`src/rtl/cpu_run_ctrl.sv`:
```
// cpu_run_ctrl: run/step controller for the pipelined MIPS CPU board build.
// Turns raw board switches into a single-clock execution schedule. It
// synchronises and debounces the switches, selects one of four execution
// rates, and issues one-cycle cpu_en clock-enable pulses instead of a divided
// clock. It also sequences a timed soft reset and parks the CPU while it
// reports a halt.
module cpu_run_ctrl #(
    parameter int DIV        = 16,
    parameter int DEB_CYCLES = 500000,
    parameter int RST_CYCLES = 4
) (
    input  logic        clk,
    input  logic        rst,
    input  logic        sw_go,
    input  logic        sw_step,
    input  logic        sw_rate,
    input  logic        sw_clr,
    input  logic        cpu_halt,
    output logic        cpu_en,
    output logic        cpu_rst,
    output logic [1:0]  rate_sel,
    output logic [1:0]  run_state,
    output logic [15:0] en_count
);

    localparam int CW = $clog2(DEB_CYCLES + 1);
    localparam int PW = $clog2(DIV + 1);
    localparam int RW = (RST_CYCLES > 1) ? $clog2(RST_CYCLES) : 1;

    localparam logic [CW-1:0] DEB_LAST  = CW'(DEB_CYCLES - 1);
    localparam logic [RW-1:0] RCNT_LAST = RW'(RST_CYCLES - 1);

    typedef enum logic [1:0] {
        ST_RESET = 2'b00,
        ST_PAUSE = 2'b01,
        ST_RUN   = 2'b10,
        ST_HALT  = 2'b11
    } state_t;

    // Switch lanes: 0 go, 1 step, 2 rate, 3 clr
    logic [3:0]    sw_raw;
    logic [3:0]    sync_p0;
    logic [3:0]    sync_p1;
    logic [3:0]    deb;
    logic [3:0]    deb_q;
    logic [3:0]    rise;
    logic [CW-1:0] deb_cnt [4];

    logic go_deb;
    logic clr_deb;
    logic step_rise;
    logic rate_rise;
    logic clr_rise;

    logic [PW-1:0] period;
    logic [PW-1:0] pcnt;
    logic          tick;

    state_t        state;
    state_t        state_nxt;
    logic [RW-1:0] rcnt;

    assign sw_raw = {sw_clr, sw_rate, sw_step, sw_go};

    // Two-flop synchroniser for every raw switch
    always_ff @(posedge clk or negedge rst) begin
        if (!rst) begin
            sync_p0 <= '0;
            sync_p1 <= '0;
        end else begin
            sync_p0 <= sw_raw;
            sync_p1 <= sync_p0;
        end
    end

    // Debouncer: accept a new level only after DEB_CYCLES consecutive differing cycles
    always_ff @(posedge clk or negedge rst) begin
        if (!rst) begin
            deb   <= '0;
            deb_q <= '0;
            for (int i = 0; i < 4; i++) begin
                deb_cnt[i] <= '0;
            end
        end else begin
            deb_q <= deb;
            for (int i = 0; i < 4; i++) begin
                if (sync_p1[i] == deb[i]) begin
                    deb_cnt[i] <= '0;
                end else if (deb_cnt[i] == DEB_LAST) begin
                    deb[i]     <= sync_p1[i];
                    deb_cnt[i] <= '0;
                end else begin
                    deb_cnt[i] <= deb_cnt[i] + 1'b1;
                end
            end
        end
    end

    assign rise      = deb & ~deb_q;
    assign go_deb    = deb[0];
    assign clr_deb   = deb[3];
    assign step_rise = rise[1];
    assign rate_rise = rise[2];
    assign clr_rise  = rise[3];

    // Rate index survives soft resets; only the board reset clears it
    always_ff @(posedge clk or negedge rst) begin
        if (!rst) begin
            rate_sel <= 2'd0;
        end else if (rate_rise) begin
            rate_sel <= rate_sel + 2'd1;
        end
    end

    assign period = PW'(DIV >> rate_sel);
    assign tick   = (pcnt == period - 1'b1);

    // Prescaler restarts on reset and on every rate change so the new period starts clean
    always_ff @(posedge clk or negedge rst) begin
        if (!rst) begin
            pcnt <= '0;
        end else if (state == ST_RESET || rate_rise || tick) begin
            pcnt <= '0;
        end else begin
            pcnt <= pcnt + 1'b1;
        end
    end

    // State register
    always_ff @(posedge clk or negedge rst) begin
        if (!rst) begin
            state <= ST_RESET;
        end else begin
            state <= state_nxt;
        end
    end

    // Next-state logic: soft clear beats halt, halt beats go
    always_comb begin
        state_nxt = state;
        if (clr_rise) begin
            state_nxt = ST_RESET;
        end else begin
            case (state)
                ST_RESET: if (rcnt == RCNT_LAST && !clr_deb) state_nxt = ST_PAUSE;
                ST_PAUSE: if (go_deb) state_nxt = ST_RUN;
                ST_RUN: begin
                    if (cpu_halt) begin
                        state_nxt = ST_HALT;
                    end else if (!go_deb) begin
                        state_nxt = ST_PAUSE;
                    end
                end
                ST_HALT:  if (!go_deb) state_nxt = ST_PAUSE;
                default:  state_nxt = ST_RESET;
            endcase
        end
    end

    // Reset-length counter: zero outside RESET, saturates at RST_CYCLES-1 inside
    always_ff @(posedge clk or negedge rst) begin
        if (!rst) begin
            rcnt <= '0;
        end else if (state != ST_RESET || clr_rise) begin
            rcnt <= '0;
        end else if (rcnt != RCNT_LAST) begin
            rcnt <= rcnt + 1'b1;
        end
    end

    // Registered clock-enable: prescaler ticks in RUN, step edges in PAUSE, never while halting
    always_ff @(posedge clk or negedge rst) begin
        if (!rst) begin
            cpu_en <= 1'b0;
        end else begin
            cpu_en <= ((state == ST_RUN && tick) || (state == ST_PAUSE && step_rise)) && !cpu_halt;
        end
    end

    // Pulse counter, held at zero while the CPU is in reset
    always_ff @(posedge clk or negedge rst) begin
        if (!rst) begin
            en_count <= 16'd0;
        end else if (state == ST_RESET) begin
            en_count <= 16'd0;
        end else if (cpu_en) begin
            en_count <= en_count + 16'd1;
        end
    end

    assign cpu_rst   = (state == ST_RESET);
    assign run_state = state;

endmodule

```
`config.mk`:
```
export PLATFORM = asap7
export DESIGN_NAME = cpu_run_ctrl
export DESIGN_NICKNAME = d
export VERILOG_FILES = /design/src/rtl/cpu_run_ctrl.sv
export SDC_FILE = /design/constraint.sdc
export NUM_CORES = 1
export LEC_CHECK = 0
export BUFFER_PORTS_ARGS = -buffer_cell BUFx2_ASAP7_75t_R
export CELL_PAD_IN_SITES_DETAIL_PLACEMENT = 0
export CELL_PAD_IN_SITES_GLOBAL_PLACEMENT = 2
export CORE_UTILIZATION = 40
export CORNER = BC
export CTS_BUF_LIST = BUFx8_ASAP7_75t_R BUFx16f_ASAP7_75t_R
export DETAILED_ROUTE_END_ITERATION = 10
export HOLD_SLACK_MARGIN = 15.0
export PLACE_DENSITY_LB_ADDON = 0.1
export SLEW_MARGIN = 20
export SYNTH_ARGS = -nofsm -noshare
export SYNTH_HDL_FRONTEND = slang
export SYNTH_SLANG_ARGS = --single-unit
```
`constraint.sdc`:
```
# times in ps, capacitances in fF
create_clock -name clk -period 310 [get_ports clk]
set_input_delay 46.5 -clock clk [delete_from_list [all_inputs] [get_ports clk]]
set_output_delay 46.5 -clock clk [all_outputs]
set_load 2 [all_outputs]
```
==> metrics.md, run 1 <==
| Metric | Value |
|---|---|
| GPL Wtd Cong | `0.530` |
| Worst R2R Path Depth | `5` |
| Sequential area share after synthesis | `55.1%` |
| FF-to-FF setup slack | `52 ps` |
| Hold Path Stages | `4` |
| Hold Fails Final Rpt | `0` |
| Vias post-DR | `5167` |
| # fillers | `992` |
| Synthesized area per cell | `0.157 um2` |
| Period minus WS final | `258 ps` |
| Top post-synthesis cells by count | `DFFASRHQNx1, AND3x1, INVx1, NAND2x1, OR3x1` |
| Htree depth | `4` |
| Async SR Flop Fraction | `100%` |
| Worst EP arrival | `301 ps` |
| Die X-Extent | `16.3 um` |
| Clk slew on worst S/H paths | `9 ps` |
| Cell taking the most area after synthesis | `DFFASRHQNx1` |
| Grt ovf | `0` |
| Post-route DRC | `0` |
| DIE AREA | `266 um2` |
| Total Routing Usage GR | `6.52%` |
| Dpl ws | `56.8 ps` |
| CTS tree | `built` |
| Critical path peak fanout | `9` |
| Design Power | `1.25 mW` |
| Worst Tran Pin Value | `109 ps` |
| Die span in y | `16.3 um` |
| Worst path cell trace | `OR5x1 -> OR5x1 -> OR4x1 -> XOR2x2 -> AND2x4` |
| Worst Setup Start Kind | `register` |
| Clk Latency, worst-skew pair | `59 ps` |
| Rows | `52` |
| Worst Hold Class | `input port to register` |
| Yosys warnings | `1` |
| NumNets Final | `704` |
| M3 Wirelength | `662 um` |
| Final antenna-violating net count | `0` |
| Worst Setup Slack, final | `51.8 ps` |
| Clock skew | `4.32 ps` |
| Crit end category | `register` |
| Area Overhead vs Synth | `21.8%` |
| Most frequent cell after synthesis | `DFFASRHQNx1` |
| Total CTS buffers | `17` |
| Initial DRC count | `105` |
| # diodes | `0` |
| First-pass GRT wire length | `2.26 mm` |
| R2R Path End | `deb_cnt[34]$_DFF_PN0_` |
| Maximum vdd drop | `5.36 mV` |
| Outcome | `completed` |
| WL M2 | `577 um` |
| Cell variety after synth | `26` |
| Synth top area share | `55.1%` |
| Vias per cell | `6.35` |
| CP Data Required Time | `353 ps` |
| Average wire per standard cell | `1.64 um` |
| Setup TNS | `0 ps` |
| Port Buffer Count | `28` |
| Worst r2r src | `deb_cnt[19]$_DFF_PN0_` |
| First drt pass iteration count | `3` |
| Crit-path slowest cell | `OR5x1` |
| Top cells by area, synth | `DFFASRHQNx1, AND3x1, NAND2x1` |
| Share of cells above drive strength 1 | `23.1%` |
| Hold Path Origin | `cpu_halt` |
| I/O pin cnt | `29` |
| Post-synth top flop | `DFFASRHQNx1` |
| Final HPWL DP | `917 um` |
| CP dominant cell by count | `OR5x1` |
| Buf/Inv on CP | `0` |
| Slew HR | `66.0%` |
| Critical path's top delay family | `simple AND/OR/NAND/NOR gates` |
| Static Leak | `46.9 nW` |
| Netlist Area Pre-Place | `81.8 um2` |
| Fin crit share | `83.3%` |
| Gate Count Post-Synth | `520` |
| Drt total wl | `1.34 mm` |
| Slowest stage delay, CP | `56 ps` |
| Vias in the first global route | `4882` |
| Setup bufs post-CTS | `0` |
| Top routing layer used | `M5` |
| Root Buffer | `BUFx8` |
| Final setup vio count | `0` |
| RSZ-0062 raised after global routing | `false` |
| Seq cells post-synth | `119` |
| M4 wire length | `72 um` |
| Pin count of the biggest net entering global routing | `39` |
| End of the worst hold path | `cpu_en$_DFF_PN0_` |
| Initial core utilization | `40.9%` |
| WS Path Type | `register to register` |
| Bufs on Longest Clock Path | `2` |
| CTS sink cnt | `119` |
| Pwr Density | `12600 mW/mm2` |
| Final Slew Violations | `0` |
| Peak Freq | `3870 MHz` |
| MaxCap Viol Count | `0` |
| Core Footprint | `200 um2` |
-- worst max-delay path by stage --
stage,from,slack [ps],to,depth (start not counted)
detailed placement,deb_cnt[19]$_DFF_PN0_,57,deb_cnt[34]$_DFF_PN0_,5
global route,run_state[1]$_DFFE_PN0P_,48,cpu_rst,3
floorplan,deb_cnt[19]$_DFF_PN0_,69,deb_cnt[34]$_DFF_PN0_,6
global placement,deb_cnt[19]$_DFF_PN0_,58,deb_cnt[34]$_DFF_PN0_,5
finish,deb_cnt[19]$_DFF_PN0_,52,deb_cnt[34]$_DFF_PN0_,5
CTS,deb_cnt[19]$_DFF_PN0_,51,deb_cnt[34]$_DFF_PN0_,5
-- power by group --
part | total (mW) | internal (mW) | switching [mW]
registers | 0.354 | 0.346 | 0.00832
clock network | 0.843 | 0.561 | 0.282
logic | 0.0545 | 0.0175 | 0.0370
total | 1.25 | 0.925 | 0.327
-- flip-flops by register name, summed over array words and instances (netlist names) --
| name | flops |
|---|---|
| cpu_en | 1 |
| deb | 4 |
| deb_cnt | 76 |
| deb_q | 3 |
| en_count | 16 |
| pcnt | 5 |
| rate_sel | 2 |
| rcnt | 2 |
| run_state | 2 |
| sync_p0 | 4 |
| sync_p1 | 4 |
-- repair_timing --
action,4_1_cts,5_1_grt
gates resized for setup,0,0
hold endpoints to repair,30,0
hold buffers,16,0
-- cell families (layout without fill, tap and decap cells) --
family          Yosys count  in the layout  share of synthesized area (%)
xor+xnor                 30             30                           5.88
buf+inv                  63            135                           3.67
simple gates            270            270                           30.0
compound gates           37             37                           5.22
other cells               1            119                         0.0535
flops                   119            119                           55.1
-- routing by layer --
metal / vias up / global-route usage, %
M7: - / 0
M6: 0 / 0
M5: 0 / 1.88
M4: 33 / 2.37
M3: 144 / 12.8
M2: 2986 / 15.1
M1: 2004 / -
-- placed cells by master (no fill, tap or decap) --
cell	instances
BUFx8	5
OA21x2	7
NAND2x1	54
AND2x2	28
INVx2	1
INVx4	2
AOI211x1	1
XOR2x2	22
NOR2x1	6
TIEHIx1	119
AND3x2	1
XNOR2x2	8
AO21x1	4
OR4x1	26
AND4x1	10
DFFASRHQNx1	119
OR3x1	35
OR2x2	21
BUFx3	4
INVx3	4
BUFx16f	16
AO221x1	1
BUFx2	44
AOI221x1	1
OAI21x1	22
AOI21x1	1
INVx1	59
AND5x1	1
OR5x1	11
AND3x1	76
AND2x4	1
-- per-stage QoR --
stage	std cells	util, %	hold WS (ps)	cell area (um2)
finish	814	49.8	21.0	99.7
global route	814	49.8	18.3	99.7
CTS	814	49.8	18.2	99.7
detailed placement	766	45.9	31.4	91.8
global placement	766	45.9	31.5	91.8
floorplan	638	-	29.6	87.0
-- worst min-delay path, stage by stage --
cell    delay, ps
BUFx2          10
BUFx2          13
INVx1           8
OA21x2         13
-- area by class of cell --
cell class                      count  area, um2  share of cell area (%)
Multi-Input combinational cell    337       33.7                    33.8
Tie cell                          119       5.21                    5.22
Sequential cell                   119       45.1                    45.3
Clock inverter                     11      0.700                   0.702
Timing Repair Buffer               48       3.56                    3.57
Inverter                           55       2.41                    2.41
Clock buffer                       21       6.01                    6.03
Tap cell                          104       3.03                    3.04
No activity file was read; power rests on OpenSTA's default activity.
==> inputs of run 2 (changes only) <==
ABC_AREA = 1   (was unset)
clock period = 260 ps   (was 310 ps; I/O delays follow)
==> run 2 against run 1 <==
Effect of this change: critical path depth shrank 3; global-route usage is 0.57 points higher; non-clock buffer count up 6; synthesized cell count grew 28%; critical endpoint is now cpu_rst; sequential share of layout area down 5.4 points; routed wire length up 25%; first-iteration DRC count up 61%.
==> metrics.md, run 2 <==
| Metric | Value |
|---|---|
| Outcome | `completed` |
| Sequential area share after synthesis | `47.5% (-7.6 points)` |
| Setup TNS | `0 ps (unchanged)` |
| Final HPWL DP | `1.21 mm (+32%)` |
| Static Leak | `52.7 nW (+12%)` |
| Bufs on Longest Clock Path | `2 (unchanged)` |
| NumNets Final | `856 (+22%)` |
| Worst Setup SP | `run_state[1]$_DFFE_PN0P_` |
| Port Buffer Count | `28 (unchanged)` |
| M4 wire length | `88 um (+22%)` |
| Vias per cell | `6.33 (-0.27%)` |
| RSZ-0062 raised after global routing | `false` |
| Number of flip-flops in the largest register | `76 (unchanged)` |
| WHS | `16.5 ps (-4.41 ps)` |
| Share of cells above drive strength 1 | `19.5% (-3.6 points)` |
| Sw Ratio | `26.3% (+0.18 points)` |
| Core Footprint | `232 um2 (+16%)` |
| Die X-Extent | `17.4 um (+6.8%)` |
| Initial DRC count | `169 (+61%)` |
| Top cells by area, synth | `DFFASRHQNx1, NOR2x1, NAND2x1` |
| Worst EP arrival | `159 ps (-142 ps)` |
| Most frequent cell after synthesis | `DFFASRHQNx1` |
| Crit end category | `output port` |
| Logic pwr share | `5.1% (+0.7 points)` |
| Initial core utilization | `41.0% (+0.086 points)` |
| WS Path Type | `register to output port` |
| CP Data Required Time | `221 ps (-132 ps)` |
| Clk pwr share | `65.9% (-1.5 points)` |
| First drt pass iteration count | `3 (unchanged)` |
| WL M2 | `741 um (+28%)` |
| Clk slew on worst S/H paths | `9 ps (about the same)` |
| MaxCap Viol Count | `0 (unchanged)` |
| Area Overhead vs Synth | `19.1%` |
| Final Slew Violations | `0 (unchanged)` |
| Cell variety after synth | `35 (+35%)` |
| Worst path cell trace | `AND2x4 -> BUFx2` |
| Grt ovf | `0 (unchanged)` |
| Worst Hold Class | `input port to asynchronous set/reset pin` |
| Root Buffer | `BUFx8` |
| Average wire per standard cell | `1.72 um (+4.8%)` |
| FF-to-FF setup slack | `65 ps (+13 ps)` |
| Vias in the first global route | `5840 (+20%)` |
| Largest registers | `deb_cnt x76, en_count x16, pcnt x5` |
| Period minus WS final | `198 ps` |
| Post-route DRC | `0 (unchanged)` |
| Slew HR | `61.2% (-4.8 points)` |
| Gate Count Post-Synth | `664 (+28%)` |
| Drt total wl | `1.67 mm (+25%)` |
| Yosys warnings | `1 (unchanged)` |
| Htree depth | `4 (unchanged)` |
| Rows | `56 (+7.7%)` |
| Async SR Flop Fraction | `100% (unchanged)` |
| Synth top area share | `47.5% (-7.6 points)` |
| R2R Path End | `deb_cnt[17]$_DFF_PN0_` |
| Setup bufs post-CTS | `0 (unchanged)` |
| First-pass GRT wire length | `2.79 mm (+23%)` |
| Post-synth top flop | `DFFASRHQNx1` |
| Pin count of the biggest net entering global routing | `38 (-2.6%)` |
| DP Cell Count | `921 (+20%)` |
| Pint | `1.06 mW (+15%)` |
| Sequential share of power | `29.0% (+0.7 points)` |
| M3 Wirelength | `818 um (+24%)` |
| Synthesized area per cell | `0.143 um2 (-9.1%)` |
| I/O pin cnt | `29 (unchanged)` |
| Net switching power | `378 uW (+16%)` |
| GPL Wtd Cong | `0.561 (+5.8%)` |
| Seq cells post-synth | `119 (unchanged)` |
| Most frequent cells in the layout | `DFFASRHQNx1, TIEHIx1, INVx1` |
| Post-CTS sizing | `0 (unchanged)` |
| Clk Latency, worst-skew pair | `61 ps (+3 ps)` |
| Critical path peak fanout | `7 (-2)` |
| Top post-synthesis cells by count | `DFFASRHQNx1, INVx1, NOR2x1, NAND2x1, AND3x1` |
| Vias post-DR | `6134 (+19%)` |
| Pwr Density | `12700 mW/mm2 (+1.2%)` |
| Cell taking the most area after synthesis | `DFFASRHQNx1` |
| Worst r2r src | `deb_cnt[2]$_DFF_PN0_` |
| Total Routing Usage GR | `7.09% (+0.57 points)` |
| Worst Setup Slack, final | `62.5 ps (+10.7 ps)` |
| Design Power | `1.44 mW (+15%)` |
| Final instance area | `113 um2 (+14%)` |
| # diodes | `0 (unchanged)` |
| Non-Filler Instances | `969 (+19%)` |
| Worst Tran Pin Value | `124 ps (+15.5 ps)` |
| Clock skew | `9.04 ps (+4.72 ps)` |
| Worst R2R Path Depth | `7 (+2)` |
| Crit-path slowest cell | `DFFASRHQNx1` |
| Slowest stage delay, CP | `54 ps (-2 ps)` |
| Die span in y | `17.4 um (+6.8%)` |
| Hold_buf cts | `21 (+5)` |
| Final antenna-violating net count | `0 (unchanged)` |
| CTS tree | `built` |
| Peak Freq | `5060 MHz` |
| Total CTS buffers | `17 (unchanged)` |
| DIE AREA | `303 um2 (+14%)` |
| Hold Fails Final Rpt | `0 (unchanged)` |
| Netlist Area Pre-Place | `95.0 um2 (+16%)` |
| Top reg by flops | `deb_cnt` |
| Fin crit share | `76.0%` |
| Dpl ws | `70.3 ps (+13.5 ps)` |
| Worst Setup Start Kind | `register` |
| Final core utilization | `48.8% (-1.0 points)` |
| Maximum vdd drop | `7.53 mV (+41%)` |
| CTS sink cnt | `119 (unchanged)` |
| Final setup vio count | `0 (unchanged)` |
| Placed cell areas | `106 um2 (+15%)` |
==> run 2: changes by cell type after synthesis, moves of 13 or more <==
cell     previous run  this run
NAND3x1             0        18
NAND2x1            54        69
NOR2x1              6        98
INVx1              55       102
AND3x1             76        54
OR3x1              35         4
OR2x2              21         4
AOI21x1             1        23
OR4x1              26        13
AO21x1              4        25
==> run 2: logic make-up after synthesis <==
kind of cell | Yosys count | synth area share, %
flip-flops | 119 | 47.5
XOR/XNOR | 17 | 2.87
AND/OR/NAND/NOR | 329 | 34.2
buffers and inverters | 110 | 5.34
AO/OA/AOI/OAI | 88 | 9.99
other | 1 | 0.0461
==> run 2: metal layers <==
| metal | part of all wire, % | GRT usage (%) |
|---|---|---|
| M2 | 44 | 17.2 |
| M3 | 49 | 13.8 |
| M4 | 5.3 | 2.00 |
| M5 | 1.3 | 1.79 |
| M6 | 0 | 0 |
| M7 | 0 | 0 |
==> run 2: layout make-up <==
class                      instances  area (um2)
multi-input combinational        434        44.7
timing repair buffer              54        4.08
inverter                         104        4.62
tie                              119        5.21
clock buffer                      19        5.66
tap                              112        3.27
fill                            1252         119
clock inverter                     8       0.452
sequential                       119        45.1
==> run 2: power by group through the flow <==
stage          registers (mW)  clock network [mW]  logic (mW)
2_1_floorplan           0.424                   0      0.0439
3_3_place_gp            0.424                   0      0.0657
3_5_place_dp            0.424                   0      0.0663
4_1_cts                 0.417               0.959      0.0730
5_1_grt                 0.417               0.985      0.0782
6_report                0.417               0.948      0.0730
==> run 2: worst max path at each step <==
stage	slack [ps]	to	cells past startpoint
5_1_grt	57	cpu_rst	2
2_1_floorplan	83	deb_cnt[14]$_DFF_PN0_	7
3_5_place_dp	70	deb_cnt[14]$_DFF_PN0_	7
3_3_place_gp	71	en_count[10]$_DFFE_PN0P_	7
4_1_cts	61	cpu_rst	2
6_report	62	cpu_rst	2
==> run 2: worst max-delay path: cells and delay by family (launching register included) <==
family | cells | cell delay, ps
and+or+nand+nor | 1 | 27
buffers and inverters | 1 | 18
DFF | 1 | 54
==> inputs of run 3 (changes only) <==
CORE_UTILIZATION = 39   (was 40)
clock period = 180 ps   (was 260 ps; I/O delays follow)
==> run 3 against run 2 <==
Effect of this change: largest power group unchanged; power rose by 49%; worst setup slack got worse by 59 ps; cell area rose by 8.8%; clock skew fell by 3.7 ps; combinational power rose by 79%; clock power rose by 49%.
==> metrics.md, run 3 (synthesized netlist as in run 2, its figures left out) <==
| Metric | Value |
|---|---|
| Most frequent cells in the layout | `DFFASRHQNx1, TIEHIx1, INVx1` |
| Clk Latency, worst-skew pair | `59 ps (-3 ps)` |
| WL M2 | `740 um (-0.13%)` |
| FF-to-FF setup slack | `3 ps (-62 ps)` |
| Multi-input logic area | `45.4 um2 (+1.6%)` |
| R2R Path End | `deb_cnt[14]$_DFF_PN0_` |
| Final instance area | `123 um2 (+8.8%)` |
| Final HPWL DP | `1.26 mm (+4.4%)` |
| Slew HR | `72.1% (+11 points)` |
| Htree depth | `4 (unchanged)` |
| Hold Fails Final Rpt | `0 (unchanged)` |
| Drt total wl | `1.72 mm (+2.9%)` |
| Port Buffer Count | `28 (unchanged)` |
| Worst r2r src | `deb_cnt[0]$_DFF_PN0_` |
| Vias per cell | `6.04 (-4.5%)` |
| CTS tree | `built` |
| Grt ovf | `0 (unchanged)` |
| Maximum vdd drop | `11.4 mV (+51%)` |
| Top reg by flops | `deb_cnt` |
| First-pass GRT wire length | `2.89 mm (+3.9%)` |
| WS Path Type | `register to register` |
| Crit-path slowest cell | `DFFASRHQNx1` |
| CP Data Required Time | `222 ps (about the same)` |
| Die X-Extent | `17.6 um (+1.1%)` |
| Worst path cell trace | `NOR2x1 -> NAND2x1 -> INVx1 -> NAND2x1 -> NOR3x2 -> XOR2x2 -> NOR2x1` |
| Largest registers | `deb_cnt x76, en_count x16, pcnt x5` |
| Placed cell areas | `112 um2 (+5.9%)` |
| Design Power | `2.14 mW (+49%)` |
| Bufs on Longest Clock Path | `2 (unchanged)` |
| Critical path peak fanout | `8 (+1)` |
| # fillers | `1308 (+4.5%)` |
| Peak Freq | `5660 MHz` |
| Pin count of the biggest net entering global routing | `26 (-32%)` |
| Dpl ws | `0.564 ps (-69.7 ps)` |
| First drt pass iteration count | `4 (+1)` |
| Worst EP arrival | `219 ps (+60 ps)` |
| Fin crit share | `98.1%` |
| Root Buffer | `BUFx8` |
| M4 wire length | `101 um (+15%)` |
| Share of cells above drive strength 1 | `29.4% (+9.9 points)` |
| # diodes | `0 (unchanged)` |
| Post-route DRC | `0 (unchanged)` |
| Pwr Density | `17400 mW/mm2 (+37%)` |
| Final antenna-violating net count | `0 (unchanged)` |
| Worst Hold Class | `input port to asynchronous set/reset pin` |
| Vias post-DR | `6473 (+5.5%)` |
| Die span in y | `17.6 um (+1.1%)` |
| Final setup vio count | `0 (unchanged)` |
| Period minus WS final | `177 ps` |
| Final core utilization | `51.4% (+2.6 points)` |
| I/O pin cnt | `29 (unchanged)` |
| Total CTS buffers | `17 (unchanged)` |
| Area Overhead vs Synth | `29.6%` |
| Initial DRC count | `91 (-46%)` |
| CTS sink cnt | `119 (unchanged)` |
| Crit end category | `register` |
| Register area | `45.1 um2 (unchanged)` |
| Outcome | `completed` |
| RSZ-0062 raised after global routing | `true` |
| GPL Wtd Cong | `0.537 (-4.2%)` |
| Slowest stage delay, CP | `48 ps (-6 ps)` |
| Average wire per standard cell | `1.61 um (-6.9%)` |
| Total Routing Usage GR | `7.16% (+0.072 points)` |
| Number of flip-flops in the largest register | `76 (unchanged)` |
| Worst Setup Start Kind | `register` |
| Worst R2R Path Depth | `7 (unchanged)` |
| Vias in the first global route | `6276 (+7.5%)` |
| Final Slew Violations | `0 (unchanged)` |
| Core Footprint | `239 um2 (+3.2%)` |
| Clock skew | `5.30 ps (-3.74 ps)` |
| Rows | `57 (+1.8%)` |
| Top routing layer used | `M5` |
| DIE AREA | `310 um2 (+2.3%)` |
| Setup TNS | `0 ps (unchanged)` |
| Static Leak | `65.6 nW (+24%)` |
| MaxCap Viol Count | `0 (unchanged)` |
| M3 Wirelength | `852 um (+4.2%)` |
| Initial core utilization | `39.7% (-1.3 points)` |
| Worst Setup Slack, final | `3.41 ps (-59.1 ps)` |
| NumNets Final | `952 (+11%)` |
| Clk slew on worst S/H paths | `10 ps (about the same)` |
| Worst Tran Pin Value | `89.2 ps (-35.1 ps)` |
==> run 3: cell count changes in the layout (fill, tap and decap cells not counted), sizes merged <==
| cell | change |
|---|---|
| BUF | +96 |
| INV | +4 |
==> run 3: routing by layer <==
metal  up-vias  GRT usage, %
M1        2566             -
M2        3701          17.1
M3         186          14.3
M4          20          1.78
M5           0          1.90
M6           0             0
M7           -             0
==> run 3: report_power, final <==
| part | leakage [nW] | switching, mW | internal, mW | total (mW) |
|---|---|---|---|---|
| Clock | 6.13 | 0.487 | 0.919 | 1.41 |
| Combinational | 47.3 | 0.0837 | 0.0473 | 0.131 |
| Sequential | 12.2 | 0.00992 | 0.591 | 0.601 |
==> run 3: critical path: cells and delay by family, from the launching register on <==
family	cells	cell delay, ps
AND/OR/NAND/NOR	5	77
flip-flops	1	48
XOR/XNOR	1	25
buffers and inverters	1	9
==> run 3: worst max-delay path by stage <==
stage / start / endpoint / slack (ps) / cells past startpoint
after floorplan: deb_cnt[2]$_DFF_PN0_ / deb_cnt[14]$_DFF_PN0_ / 3 / 7
after global placement: deb_cnt[26]$_DFF_PN0_ / deb_cnt[37]$_DFF_PN0_ / 2 / 5
after detailed placement: deb_cnt[22]$_DFF_PN0_ / deb_cnt[36]$_DFF_PN0_ / 0.6 / 5
after CTS: en_count[0]$_DFFE_PN0P_ / en_count[0] / 0.2 / 3
after global routing: deb_cnt[0]$_DFF_PN0_ / deb_cnt[14]$_DFF_PN0_ / -4 / 7
final: deb_cnt[0]$_DFF_PN0_ / deb_cnt[14]$_DFF_PN0_ / 3 / 7
==> run 3: stage by stage <==
stage	hold WS (ps)	std cells
2_1_floorplan	10.1	782
6_report	20.2	1071
5_1_grt	20.3	1071
4_1_cts	21.1	1057
3_5_place_dp	28.1	990
3_3_place_gp	28.1	990
==> run 3: layout make-up <==
| type | count | share of cell area [%] |
|---|---|---|
| multi-input cells | 434 | 36.9 |
| flip-flops and latches | 119 | 36.7 |
| repair buffers | 150 | 10.4 |
| clock buffers | 19 | 4.60 |
| tie cells | 119 | 4.23 |
| inverters | 104 | 3.82 |
| well taps | 114 | 2.70 |
| clock inverters | 12 | 0.616 |
==> run 3: repair_timing <==
action,4_1_cts,5_1_grt
hold buffers,28,0
resized for setup,3,19
hold endpoints to repair,52,0
pin swaps,5,15
setup endpoints to repair,11,30
cloned,0,0
setup buffers,8,15
